File: config.mk
export PLATFORM = ihp-sg13g2
export DESIGN_NAME = tt_um_serial_addsub
export DESIGN_NICKNAME = d
export VERILOG_FILES = /design/src/rtl/tt_serial_addsub_pkg.sv /design/src/rtl/serial_addsub_cell.sv /design/src/rtl/tt_um_serial_addsub.sv
export SDC_FILE = /design/constraint.sdc
export NUM_CORES = 1
export LEC_CHECK = 0
export ABC_AREA = 1
export BUFFER_PORTS_ARGS = -buffer_cell sg13g2_buf_2
export CORE_UTILIZATION = 40
export DETAILED_ROUTE_END_ITERATION = 8
export PLACE_DENSITY = 0.73
export SETUP_SLACK_MARGIN = 0.3
export SYNTH_ARGS = -nofsm -noshare
export SYNTH_HDL_FRONTEND = slang
export SYNTH_SLANG_ARGS = --single-unit
File: constraint.sdc
create_clock -name clk -period 2.9 [get_ports clk]
set_input_delay 0.435 -clock clk [delete_from_list [all_inputs] [get_ports clk]]
set_output_delay 0.435 -clock clk [all_outputs]
set_load 0.02 [all_outputs]
File: src/rtl/tt_serial_addsub_pkg.sv
// Shared types and pin map for the bit-serial add/subtract tile.
package tt_serial_addsub_pkg;

  localparam int unsigned WIDTH = 8;
  localparam int unsigned CNT_W = $clog2(WIDTH);

  typedef enum logic [1:0] {
    StIdle,
    StShift,
    StDone
  } state_e;

  localparam logic MODE_SUB = 1'b0;
  localparam logic MODE_ADD = 1'b1;

  localparam int unsigned UIO_LOAD_A = 7;
  localparam int unsigned UIO_START  = 6;
  localparam int unsigned UIO_MODE   = 3;
  localparam int unsigned UIO_BUSY   = 0;
  localparam int unsigned UIO_DONE   = 1;
  localparam int unsigned UIO_FLAG   = 2;

  localparam logic [7:0] UIO_OE_MASK = 8'h07;

endpackage

File: src/rtl/serial_addsub_cell.sv
// One-bit full adder / full subtractor; cy is carry for add, borrow for sub.
module serial_addsub_cell
  import tt_serial_addsub_pkg::*;
(
  input  logic a_i,
  input  logic b_i,
  input  logic cy_i,
  input  logic mode_i,
  output logic s_o,
  output logic cy_o
);

  logic axb;

  always_comb begin
    axb = a_i ^ b_i;
    s_o = axb ^ cy_i;
    if (mode_i == MODE_ADD) begin
      cy_o = (a_i & b_i) | (cy_i & axb);
    end else begin
      cy_o = (~a_i & b_i) | (~axb & cy_i);
    end
  end

endmodule

File: src/rtl/tt_um_serial_addsub.sv
// Bit-serial 8-bit adder/subtractor tile: load A, start with B, result after 8 clocks.
module tt_um_serial_addsub
  import tt_serial_addsub_pkg::*;
(
  input  logic       clk,
  input  logic       rst_n,
  input  logic       ena,
  input  logic [7:0] ui_in,
  output logic [7:0] uo_out,
  input  logic [7:0] uio_in,
  output logic [7:0] uio_out,
  output logic [7:0] uio_oe
);

  localparam logic [CNT_W-1:0] CNT_LAST = CNT_W'(WIDTH - 1);

  state_e             state_q, state_d;
  logic [WIDTH-1:0]   a_q, a_d;
  logic [WIDTH-1:0]   b_q, b_d;
  logic [WIDTH-1:0]   acc_q, acc_d;
  logic [WIDTH-1:0]   res_q, res_d;
  logic [CNT_W-1:0]   cnt_q, cnt_d;
  logic               cy_q, cy_d;
  logic               mode_q, mode_d;
  logic               start_q, start_d;
  logic               busy_q, busy_d;
  logic               done_q, done_d;
  logic               flag_q, flag_d;

  logic start_pulse;
  logic load_a;
  logic s_bit;
  logic cy_next;
  logic unused_uio;

  assign unused_uio  = ^{uio_in[5:4], uio_in[2:0]};
  assign start_pulse = uio_in[UIO_START] & ~start_q;
  assign load_a      = uio_in[UIO_LOAD_A];

  serial_addsub_cell u_cell (
    .a_i   (a_q[0]),
    .b_i   (b_q[0]),
    .cy_i  (cy_q),
    .mode_i(mode_q),
    .s_o   (s_bit),
    .cy_o  (cy_next)
  );

  always_comb begin
    state_d = state_q;
    a_d     = a_q;
    b_d     = b_q;
    acc_d   = acc_q;
    res_d   = res_q;
    cnt_d   = cnt_q;
    cy_d    = cy_q;
    mode_d  = mode_q;
    start_d = uio_in[UIO_START];
    busy_d  = busy_q;
    done_d  = done_q;
    flag_d  = flag_q;

    unique case (state_q)
      StShift: begin
        // Operands drain LSB first; A is left at zero, so each op needs a fresh load.
        a_d   = {1'b0, a_q[WIDTH-1:1]};
        b_d   = {1'b0, b_q[WIDTH-1:1]};
        acc_d = {s_bit, acc_q[WIDTH-1:1]};
        cy_d  = cy_next;
        cnt_d = cnt_q + 1'b1;
        if (cnt_q == CNT_LAST) begin
          res_d   = {s_bit, acc_q[WIDTH-1:1]};
          flag_d  = cy_next;
          busy_d  = 1'b0;
          done_d  = 1'b1;
          state_d = StDone;
        end
      end
      default: begin
        if (start_pulse) begin
          b_d     = ui_in;
          mode_d  = uio_in[UIO_MODE];
          cy_d    = 1'b0;
          cnt_d   = '0;
          done_d  = 1'b0;
          busy_d  = 1'b1;
          state_d = StShift;
        end else if (load_a) begin
          a_d = ui_in;
        end
      end
    endcase
  end

  always_ff @(posedge clk or negedge rst_n) begin
    if (!rst_n) begin
      state_q <= StIdle;
      a_q     <= '0;
      b_q     <= '0;
      acc_q   <= '0;
      res_q   <= '0;
      cnt_q   <= '0;
      cy_q    <= 1'b0;
      mode_q  <= MODE_SUB;
      start_q <= 1'b0;
      busy_q  <= 1'b0;
      done_q  <= 1'b0;
      flag_q  <= 1'b0;
    end else if (ena) begin
      state_q <= state_d;
      a_q     <= a_d;
      b_q     <= b_d;
      acc_q   <= acc_d;
      res_q   <= res_d;
      cnt_q   <= cnt_d;
      cy_q    <= cy_d;
      mode_q  <= mode_d;
      start_q <= start_d;
      busy_q  <= busy_d;
      done_q  <= done_d;
      flag_q  <= flag_d;
    end
  end

  always_comb begin
    uo_out            = res_q;
    uio_out           = '0;
    uio_out[UIO_BUSY] = busy_q;
    uio_out[UIO_DONE] = done_q;
    uio_out[UIO_FLAG] = flag_q;
    uio_oe            = UIO_OE_MASK;
  end

endmodule

==> results of run 1 <==
[Yosys cell counts, drive strengths merged]
cell type / n / area, sq um
tielo: 1 / 7.26
inv: 24 / 131
a21oi: 17 / 154
nand2b: 2 / 18.1
dfrbpq: 40 / 1960
tiehi: 1 / 7.26
nor2b: 3 / 27.2
nor2: 20 / 152
and2: 5 / 45.4
nand2: 72 / 526
buf: 24 / 178
xnor2: 1 / 14.5
nand3: 16 / 145
o21ai: 15 / 136
[where the power goes]
group	total, W	switching (W)	internal (W)
Clock	0.000227	0.000113	0.000113
Combinational	0.000389	0.000238	0.000150
Sequential	0.00110	0.0000745	0.00102
Total	0.00171	0.000426	0.00129
[cell families (layout without fill, tap and decap cells)]
group | count (synthesis) | count (layout) | synth area share
XOR/XNOR | 1 | 1 | 0.00415
other | 2 | 13 | 0.00415
buffers and inverters | 48 | 73 | 0.0881
AO/OA/AOI/OAI | 32 | 32 | 0.0829
AND/OR/NAND/NOR | 118 | 118 | 0.261
flip-flops | 40 | 40 | 0.560
[state kept, by name (all words and copies together) (netlist names)]
name and cells:
mode_q 1, state_q 1, done_q 1, cnt_q 3, uo_out 8, b_q 8
acc_q 7, a_q 8, flag_q 1, cy_q 1, start_q 1
[layer usage]
metal   vias to the layer above  GRT usage  share of wire
Metal5                        -          0              0
Metal2                      677      0.119           0.51
Metal3                       16     0.0841           0.48
Metal4                        0          0          0.014
Metal1                      829          -              -
[worst min path at each step]
stage / start / to / slack [ns] / cells past startpoint
after detailed placement: acc_q[1]$_DFFE_PN0P_ / uo_out[0]$_DFFE_PN0P_ / 0.28 / 2
after floorplan: acc_q[2]$_DFFE_PN0P_ / acc_q[2]$_DFFE_PN0P_ / 0.27 / 2
final: acc_q[1]$_DFFE_PN0P_ / uo_out[0]$_DFFE_PN0P_ / 0.29 / 2
after CTS: acc_q[1]$_DFFE_PN0P_ / uo_out[0]$_DFFE_PN0P_ / 0.29 / 2
after global placement: acc_q[1]$_DFFE_PN0P_ / uo_out[0]$_DFFE_PN0P_ / 0.28 / 2
after global routing: acc_q[1]$_DFFE_PN0P_ / uo_out[0]$_DFFE_PN0P_ / 0.31 / 2
[per-stage QoR]
stage | total power [W] | std cells
floorplan | 0.00138 | 252
global placement | 0.00148 | 268
detailed placement | 0.00150 | 268
CTS | 0.00173 | 277
global route | 0.00182 | 277
finish | 0.00171 | 277
[critical path: cells and delay by family, from the launching register on]
family	cells	cell delay, ns
AO/OA/AOI/OAI	1	0.06
buffers and inverters	3	0.38
flip-flops	1	0.21
AND/OR/NAND/NOR	4	0.52
[final cells by class]
type / instances / share of cell area
tie cells: 13 / 0.0244
inverters: 24 / 0.0338
flip-flops and latches: 40 / 0.507
repair buffers: 40 / 0.0863
clock buffers: 9 / 0.0338
multi-input cells: 151 / 0.315
==> flow_summary_export.csv, run 1 <==
group,metric,value,unit
power,max-vdd-ir-drop,4.07,mV
drt,drtIter0Drc,81,
synthesis,ys_seq_elements,40,
global_routing,antenna_found_initial,0,
clock_tree,cts_buffer_depth,2,
synthesis,ys_warn_count,1,
floorplan,dieArea,0.0165,sq mm
placed_design,pre_cts_ws,1.54,ns
worst_setup_path,r2r_start,"state_q[0]$_DFFE_PN0P_",
worst_setup_path,crit_path_start,"state_q[0]$_DFFE_PN0P_",
timing,holdWs,0.292,ns
drt,routedWlPerCell,19.5,um
placed_design,gp_congestion,0.474,
timing,drv_fanout,0,
timing,rsz0062_at_grt,"false",
global_routing,grt_pass1_wl,8860,um
worst_setup_path,r2r_cells,8,
floorplan,fp.dieW,129,um
cells_and_area,seq_area,0.00196,sq mm
cells_and_area,finalCoreUtilization,0.458,
timing,final.setup.worst_slack,1.60,ns
timing,skew,0.00283,ns
worst_setup_path,critical_path_class,"reg2reg",
global_routing,grt_max_degree,9,
worst_setup_path,r2r-end,"uo_out[3]$_DFFE_PN0P_",
clock_tree,cts_made_buffers,9,
floorplan,die_h,129,um
clock_tree,htreeDepth,3,
timing,hold_violations,0,
cells_and_area,design_area,0.00387,sq mm
cells_and_area,mostFrequentLayoutCells,"71 x nand2_1, 40 x dfrbpq_1, 24 x inv_1, 24 x buf_2, 18 x nor2_1",
worst_setup_path,endpoint_kind,"flop",
synthesis,seq_area_frac_synth,0.560,
synthesis,syn_avg_cell_area,14.5,sq um
job,drv_cap,0,
global_routing,gr-usage-all-layers,0.0497,
clock_tree,tritoncts,"built",
cells_and_area,final.fill_count,533,
cells_and_area,fin_nets,298,
clock_tree,root_buffer,"buf_4",
worst_setup_path,crit_arrival,1.40,ns
drt,drt-pass1-iter-count,4,
worst_setup_path,max_stage_delay,0.21,ns
floorplan,n_tap_cell,0,
clock_tree,cts.clk_slew.worst_paths,0.04,ns
global_routing,grt_pass1_vias,1559,
worst_setup_path,start_kind,"flop",
placed_design,place_area,0.00374,sq mm
clock_tree,ctsHoldBuffers,0,
min_path,holdCritPathClass,"reg2reg",
timing,tns,0,ns
floorplan,io_pins,43,
drt,metal3_wirelength,2580,um
global_routing,gr-total-overflow,0,
placed_design,dp_hpwl,4240,um
timing,period_minus_slack,1.30,ns
worst_setup_path,crit_chain,"inv_1, nor2_2, nand2_2, nor2_2, buf_1, buf_1, nor2_1, a21oi_1",
worst_setup_path,worst-r2r-setup-slack,1.60,ns
drt,routed-wl-metal4,76,um
drt,wl,5410,um
worst_setup_path,cpMaxStageDelayCell,"dfrbpq_1",
synthesis,postSynthCellCount,241,
worst_setup_path,worstPathMaxFanout,8,
placed_design,portBuffers,24,
synthesis,synthesis.area,0.00350,sq mm
power,p_leak,298,nW
power,power_density,442,mW/mm^2
status,status,"complete, no violations",
synthesis,ys_types,17,
timing,worst_slew_pin_slew,0.238,ns
clock_tree,clock_latency,0.22,ns
floorplan,core,0.00845,sq mm
floorplan,rows,24,
cells_and_area,diodes,0,
drt,viasPerCell,5.49,
floorplan,start_util,0.415,
worst_setup_path,required,3.00,ns
timing,fmax,770,MHz
drt,drc,0,
timing,slew_violations,0,
clock_tree,ctsResizeCount,0,
drt,wl_metal2,2750,um
drt,vias,1522,
cells_and_area,multi_input_area,0.00122,sq mm
timing,relSlewSlack,0.905,
timing,finalSetupViolCount,0,
drt,ant_nets,0,
worst_setup_path,worstSetupEndpoint,"uo_out[3]$_DFFE_PN0P_",
cells_and_area,area.growth.synth_to_final,10.5,%
clock_tree,cts_sinks,40,
cells_and_area,layout-drive-gt1-share,0.130,
timing,post-route-period-util,0.448,
cells_and_area,final_common_cell,"nand2_1",
clock_tree,cts_setup_buffers,0,
Power figures use the tool's default switching activity.
==> run 2, diff against run 1 <==
==> constraint.sdc (replaced) <==
create_clock -name clk -period 1.2 [get_ports clk]
set_input_delay 0.18 -clock clk [delete_from_list [all_inputs] [get_ports clk]]
set_output_delay 0.18 -clock clk [all_outputs]
set_load 0.02 [all_outputs]
==> flow_summary_export.csv, run 2 (same netlist as run 1, synthesis figures left out) <==
group,metric,value,unit
status,status,"complete, no violations",
timing,holdWs,0.124,ns
power,power.share.sequential,0.603,
worst_setup_path,endpoint_kind,"flop",
floorplan,io_pins,43,
worst_setup_path,worstPathMaxFanout,8,
timing,fmax,1100,MHz
cells_and_area,fin_nets,312,
global_routing,grt_pass1_vias,1552,
cells_and_area,design_area,0.00421,sq mm
floorplan,rows,24,
clock_tree,clock_latency,0.23,ns
clock_tree,cts.clk_slew.worst_paths,0.04,ns
floorplan,die_h,129,um
worst_setup_path,crit_arrival,1.01,ns
global_routing,antenna_found_initial,0,
drt,drc,0,
cells_and_area,final_common_cell,"nand2_1",
worst_setup_path,r2r_cells,7,
worst_setup_path,critical_path_class,"reg2reg",
power,p_clk_frac,0.127,
placed_design,portBuffers,24,
placed_design,gp_congestion,0.475,
timing,drv_fanout,0,
global_routing,gr-usage-all-layers,0.0512,
job,drv_cap,0,
worst_setup_path,path_buf_inv,2,
drt,vias,1562,
power,combPwrFrac,0.270,
drt,routedWlPerCell,20.8,um
placed_design,place_area,0.00378,sq mm
power,swShare,0.259,
clock_tree,cts_buffer_depth,2,
drt,ant_nets,0,
worst_setup_path,max_stage_delay,0.20,ns
worst_setup_path,r2r-end,"uo_out[2]$_DFFE_PN0P_",
placed_design,dp_hpwl,4380,um
worst_setup_path,path_common_cell,"nor2_2",
clock_tree,htreeDepth,3,
worst_setup_path,required,1.30,ns
cells_and_area,area.growth.synth_to_final,20.3,%
floorplan,dieArea,0.0165,sq mm
min_path,hold_path_depth,3,
timing,tns,0,ns
timing,post-route-period-util,0.760,
worst_setup_path,start_kind,"flop",
timing,relSlewSlack,0.908,
cells_and_area,final.fill_count,484,
worst_setup_path,crit_chain,"inv_2, nor2_2, nand2_2, nor2_2, buf_8, nor2_2, a21oi_1",
worst_setup_path,worst-r2r-setup-slack,0.29,ns
global_routing,grt_pass1_wl,9190,um
power,p_int,0.00328,W
timing,hold_violations,0,
floorplan,n_tap_cell,0,
drt,drt-pass1-iter-count,4,
timing,rsz0062_at_grt,"true",
drt,drtIter0Drc,85,
worst_setup_path,cpMaxStageDelayCell,"dfrbpq_2",
power,power_density,1050,mW/mm^2
clock_tree,cts_made_buffers,9,
floorplan,start_util,0.415,
clock_tree,ctsHoldBuffers,0,
timing,worst_slew_pin_slew,0.230,ns
floorplan,fp.dieW,129,um
timing,finalSetupViolCount,0,
global_routing,gr-total-overflow,0,
cells_and_area,diodes,0,
worst_setup_path,path_depth,7,
min_path,holdPathEnd,"mode_q$_DFFE_PN0P_",
power,max-vdd-ir-drop,5.05,mV
worst_setup_path,crit_family,"simple AND/OR/NAND/NOR gates",
min_path,min_from,"uio_in[3]",
min_path,holdCritPathClass,"in2reg",
cells_and_area,multi_input_area,0.00128,sq mm
global_routing,grt_max_degree,9,
worst_setup_path,r2r_start,"state_q[0]$_DFFE_PN0P_",
timing,skew,0.00701,ns
power,p_leak,291,nW
clock_tree,cts_sinks,40,
drt,viasPerCell,5.37,
drt,wl,6050,um
clock_tree,root_buffer,"buf_4",
floorplan,core,0.00845,sq mm
cells_and_area,mostFrequentLayoutCells,"63 x nand2_1, 37 x dfrbpq_1, 27 x buf_2, 21 x inv_1",
power,switching_power,0.00114,W
clock_tree,tritoncts,"built",
cells_and_area,layout-drive-gt1-share,0.247,
power,total_power,0.00442,W
timing,slew_violations,0,
timing,period_minus_slack,0.912,ns
cells_and_area,seq_area,0.00197,sq mm
-- run 2: cell types whose count changed in the layout (fill, tap and decap cells not counted), moves of 6 or more --
cell / change
nor2_2: +6
nand2_2: +8
buf_8: +9
nor2_1: -6
nand2_1: -8
-- run 2: worst max path at each step --
stage,start,end,slack (ns)
floorplan,state_q[0]$_DFFE_PN0P_,flag_q$_DFFE_PN0P_,0.32
finish,state_q[0]$_DFFE_PN0P_,uo_out[2]$_DFFE_PN0P_,0.29
detailed placement,state_q[0]$_DFFE_PN0P_,done_q$_DFFE_PN0P_,0.17
global placement,state_q[0]$_DFFE_PN0P_,done_q$_DFFE_PN0P_,0.19
global route,state_q[0]$_DFFE_PN0P_,uo_out[2]$_DFFE_PN0P_,0.21
CTS,state_q[0]$_DFFE_PN0P_,uo_out[5]$_DFFE_PN0P_,0.29
-- run 2: stage by stage --
step	instances	util	setup slack (ns)
floorplan	252	-	0.317
global placement	271	0.448	0.193
detailed placement	271	0.448	0.167
CTS	285	0.475	0.288
global route	291	0.499	0.207
finish	291	0.499	0.288
-- run 2: tightest hold or removal path: cells and delay by family --
family | cells | cell delay (ns)
buffers and inverters | 1 | 0.06
AOI/OAI and AO/OA | 1 | 0.04
and+or+nand+nor | 1 | 0.03
-- run 2: power groups by stage --
stage | logic (W) | clock network, W | registers (W)
3_3_place_gp | 0.000952 | 0 | 0.00266
4_1_cts | 0.00105 | 0.000576 | 0.00265
2_1_floorplan | 0.000684 | 0 | 0.00266
5_1_grt | 0.00134 | 0.000625 | 0.00271
6_report | 0.00119 | 0.000560 | 0.00266
3_5_place_dp | 0.000979 | 0 | 0.00267
-- run 2: metal layers --
layer | GRT usage | wire [um] | up-vias
Metal5 | 0 | 0 | -
Metal4 | 0 | 123 | 0
Metal3 | 0.0797 | 2570 | 29
Metal2 | 0.131 | 3360 | 676
Metal1 | - | - | 857
-- run 2: what timing repair did --
item                       CTS  global route
pin swaps                    5             8
gates resized for setup     17            27
setup endpoints to repair   33            36
setup buffers                5             6
-- run 2: cell type report --
| class | count | area share |
|---|---|---|
| Timing Repair Buffer | 54 | 0.143 |
| Clock buffer | 9 | 0.0310 |
| Inverter | 24 | 0.0332 |
| Sequential cell | 40 | 0.466 |
| Tie cell | 13 | 0.0224 |
| Multi-Input combinational cell | 151 | 0.304 |
==> run 3, diff against run 2 <==
--- a/config.mk
+++ b/config.mk
@@ -9,7 +9,7 @@
 export BUFFER_PORTS_ARGS = -buffer_cell sg13g2_buf_2
 export CORE_UTILIZATION = 40
 export DETAILED_ROUTE_END_ITERATION = 8
-export PLACE_DENSITY = 0.73
+export PLACE_DENSITY = 0.76
 export SETUP_SLACK_MARGIN = 0.3
 export SYNTH_ARGS = -nofsm -noshare
 export SYNTH_HDL_FRONTEND = slang
==> constraint.sdc (replaced) <==
create_clock -name clk -period 0.8 [get_ports clk]
set_input_delay 0.12 -clock clk [delete_from_list [all_inputs] [get_ports clk]]
set_output_delay 0.12 -clock clk [all_outputs]
set_load 0.02 [all_outputs]
==> flow_summary_export.csv, run 3 (same netlist as run 1, synthesis figures left out) <==
group,metric,value,unit
status,violations,"setup timing",
placed_design,place_area,0.00394,sq mm
cells_and_area,diodes,0,
cells_and_area,fin_nets,326,
timing,rsz0062_at_grt,"true",
timing,drv_fanout,0,
worst_setup_path,endpoint_kind,"flop",
drt,wl,6210,um
worst_setup_path,start_kind,"flop",
drt,routed-wl-metal4,220,um
timing,post-route-period-util,1.12,
drt,vias,1622,
worst_setup_path,required,0.91,ns
timing,slew_violations,0,
placed_design,gp_congestion,0.486,
timing,worst_slew_pin_slew,0.221,ns
worst_setup_path,cpMaxStageDelayCell,"dfrbpq_2",
drt,drc,0,
floorplan,dieArea,0.0165,sq mm
global_routing,gr-usage-all-layers,0.0534,
cells_and_area,area.growth.synth_to_final,33.3,%
timing,fmax,1110,MHz
drt,drt-pass1-iter-count,4,
placed_design,dp_hpwl,4410,um
cells_and_area,layout-drive-gt1-share,0.337,
clock_tree,cts_sinks,40,
clock_tree,htreeDepth,3,
drt,viasPerCell,5.20,
floorplan,rows,24,
power,total_power,0.00734,W
drt,metal3_wirelength,2600,um
worst_setup_path,crit_arrival,1.01,ns
clock_tree,cts_made_buffers,9,
global_routing,grt_max_degree,9,
worst_setup_path,worstPathMaxFanout,6,
timing,period_minus_slack,0.899,ns
timing,finalSetupViolCount,35,
worst_setup_path,crit_family,"simple AND/OR/NAND/NOR gates",
clock_tree,cts_buffer_depth,2,
floorplan,core,0.00845,sq mm
timing,tns,-1.66,ns
cells_and_area,final_common_cell,"nand2_1",
worst_setup_path,max_stage_delay,0.19,ns
floorplan,io_pins,43,
timing,final.setup.worst_slack,-0.0993,ns
cells_and_area,mostFrequentLayoutCells,"59 x nand2_1, 29 x dfrbpq_1, 28 x buf_1, 24 x buf_2, 21 x buf_8",
floorplan,fp.dieW,129,um
clock_tree,root_buffer,"buf_4",
drt,routedWlPerCell,19.9,um
global_routing,grt_pass1_vias,1633,
global_routing,grt_pass1_wl,9560,um
job,drv_cap,0,
worst_setup_path,path_buf_inv,4,
power,max-vdd-ir-drop,13.8,mV
timing,relSlewSlack,0.912,
drt,drtIter0Drc,81,
status,status,"complete, but fails checks",
worst_setup_path,critical_path_class,"reg2reg",
timing,skew,0.00531,ns
power,power_density,1570,mW/mm^2
drt,ant_nets,0,
global_routing,antenna_found_initial,0,
drt,wl_metal2,3390,um
power,p_leak,272,nW
cells_and_area,design_area,0.00467,sq mm
clock_tree,clock_latency,0.23,ns
placed_design,portBuffers,24,
floorplan,n_tap_cell,0,
floorplan,start_util,0.415,
timing,hold_violations,0,
min_path,holdCritPathClass,"in2reg",
clock_tree,cts.clk_slew.worst_paths,0.05,ns
global_routing,gr-total-overflow,0,
worst_setup_path,crit_chain,"inv_2, nor2_2, nand2_2, buf_1, inv_2, buf_1, nand3_1, nand2_1",
clock_tree,tritoncts,"built",
floorplan,die_h,129,um
-- run 3: layout make-up --
cell class | instances | area, sq um
Fill cell | 459 | 3780
Sequential cell | 40 | 1980
Multi-Input combinational cell | 151 | 1350
Timing Repair Buffer | 68 | 925
Clock buffer | 16 | 181
Inverter | 24 | 142
Tie cell | 13 | 94.3
-- run 3: routing by layer --
metal | vias up | part of all wire | GRT usage
Metal5 | - | 0 | 0
Metal4 | 0 | 0.035 | 0.00144
Metal3 | 40 | 0.42 | 0.0821
Metal2 | 691 | 0.55 | 0.137
Metal1 | 891 | - | -
-- run 3: final timing paths --
check                                  startpoint  slack, ns                   end  depth (start not counted)
hold / removal                          uio_in[3]       0.06    mode_q$_DFFE_PN0P_                          3
setup reg to reg           state_q[0]$_DFFE_PN0P_       -0.1      cy_q$_DFFE_PN0P_                          8
max in group asynchronous                   rst_n       0.38    b_q[4]$_DFFE_PN0P_                          2
min in group asynchronous                   rst_n       0.12  cnt_q[0]$_DFFE_PN0P_                          1
setup / recovery           state_q[0]$_DFFE_PN0P_       -0.1      cy_q$_DFFE_PN0P_                          8
hold reg to reg              acc_q[3]$_DFFE_PN0P_       0.30  acc_q[3]$_DFFE_PN0P_                          2
-- run 3: timing repair --
| item | CTS | global route |
|---|---|---|
| setup endpoints to repair | 50 | 51 |
| gates resized for setup | 60 | 15 |
| hold buffers | 0 | 0 |
| hold endpoints to repair | 0 | 0 |
| setup buffers | 8 | 4 |
| pin swaps | 7 | 5 |
-- run 3: tightest hold or removal path, delay by kind of cell --
family	cells	cell delay, ns
compound gates	1	0.04
buf+inv	1	0.06
simple gates	1	0.04
-- run 3: power by group --
part / internal (W) / switching (W) / total (W)
combinational: 0.00121 / 0.00113 / 0.00235
clock: 0.000510 / 0.000456 / 0.000966
sequential: 0.00372 / 0.000300 / 0.00402
-- run 3: through the flow --
step	std cells	setup slack (ns)	utilization	hold WS [ns]
after CTS	308	-0.0728	0.541	0.0470
after floorplan	252	-0.0664	-	0.201
final	312	-0.0993	0.553	0.0585
after detailed placement	284	-0.105	0.466	0.285
after global placement	284	-0.0604	0.466	0.279
after global routing	312	-0.163	0.553	0.0556
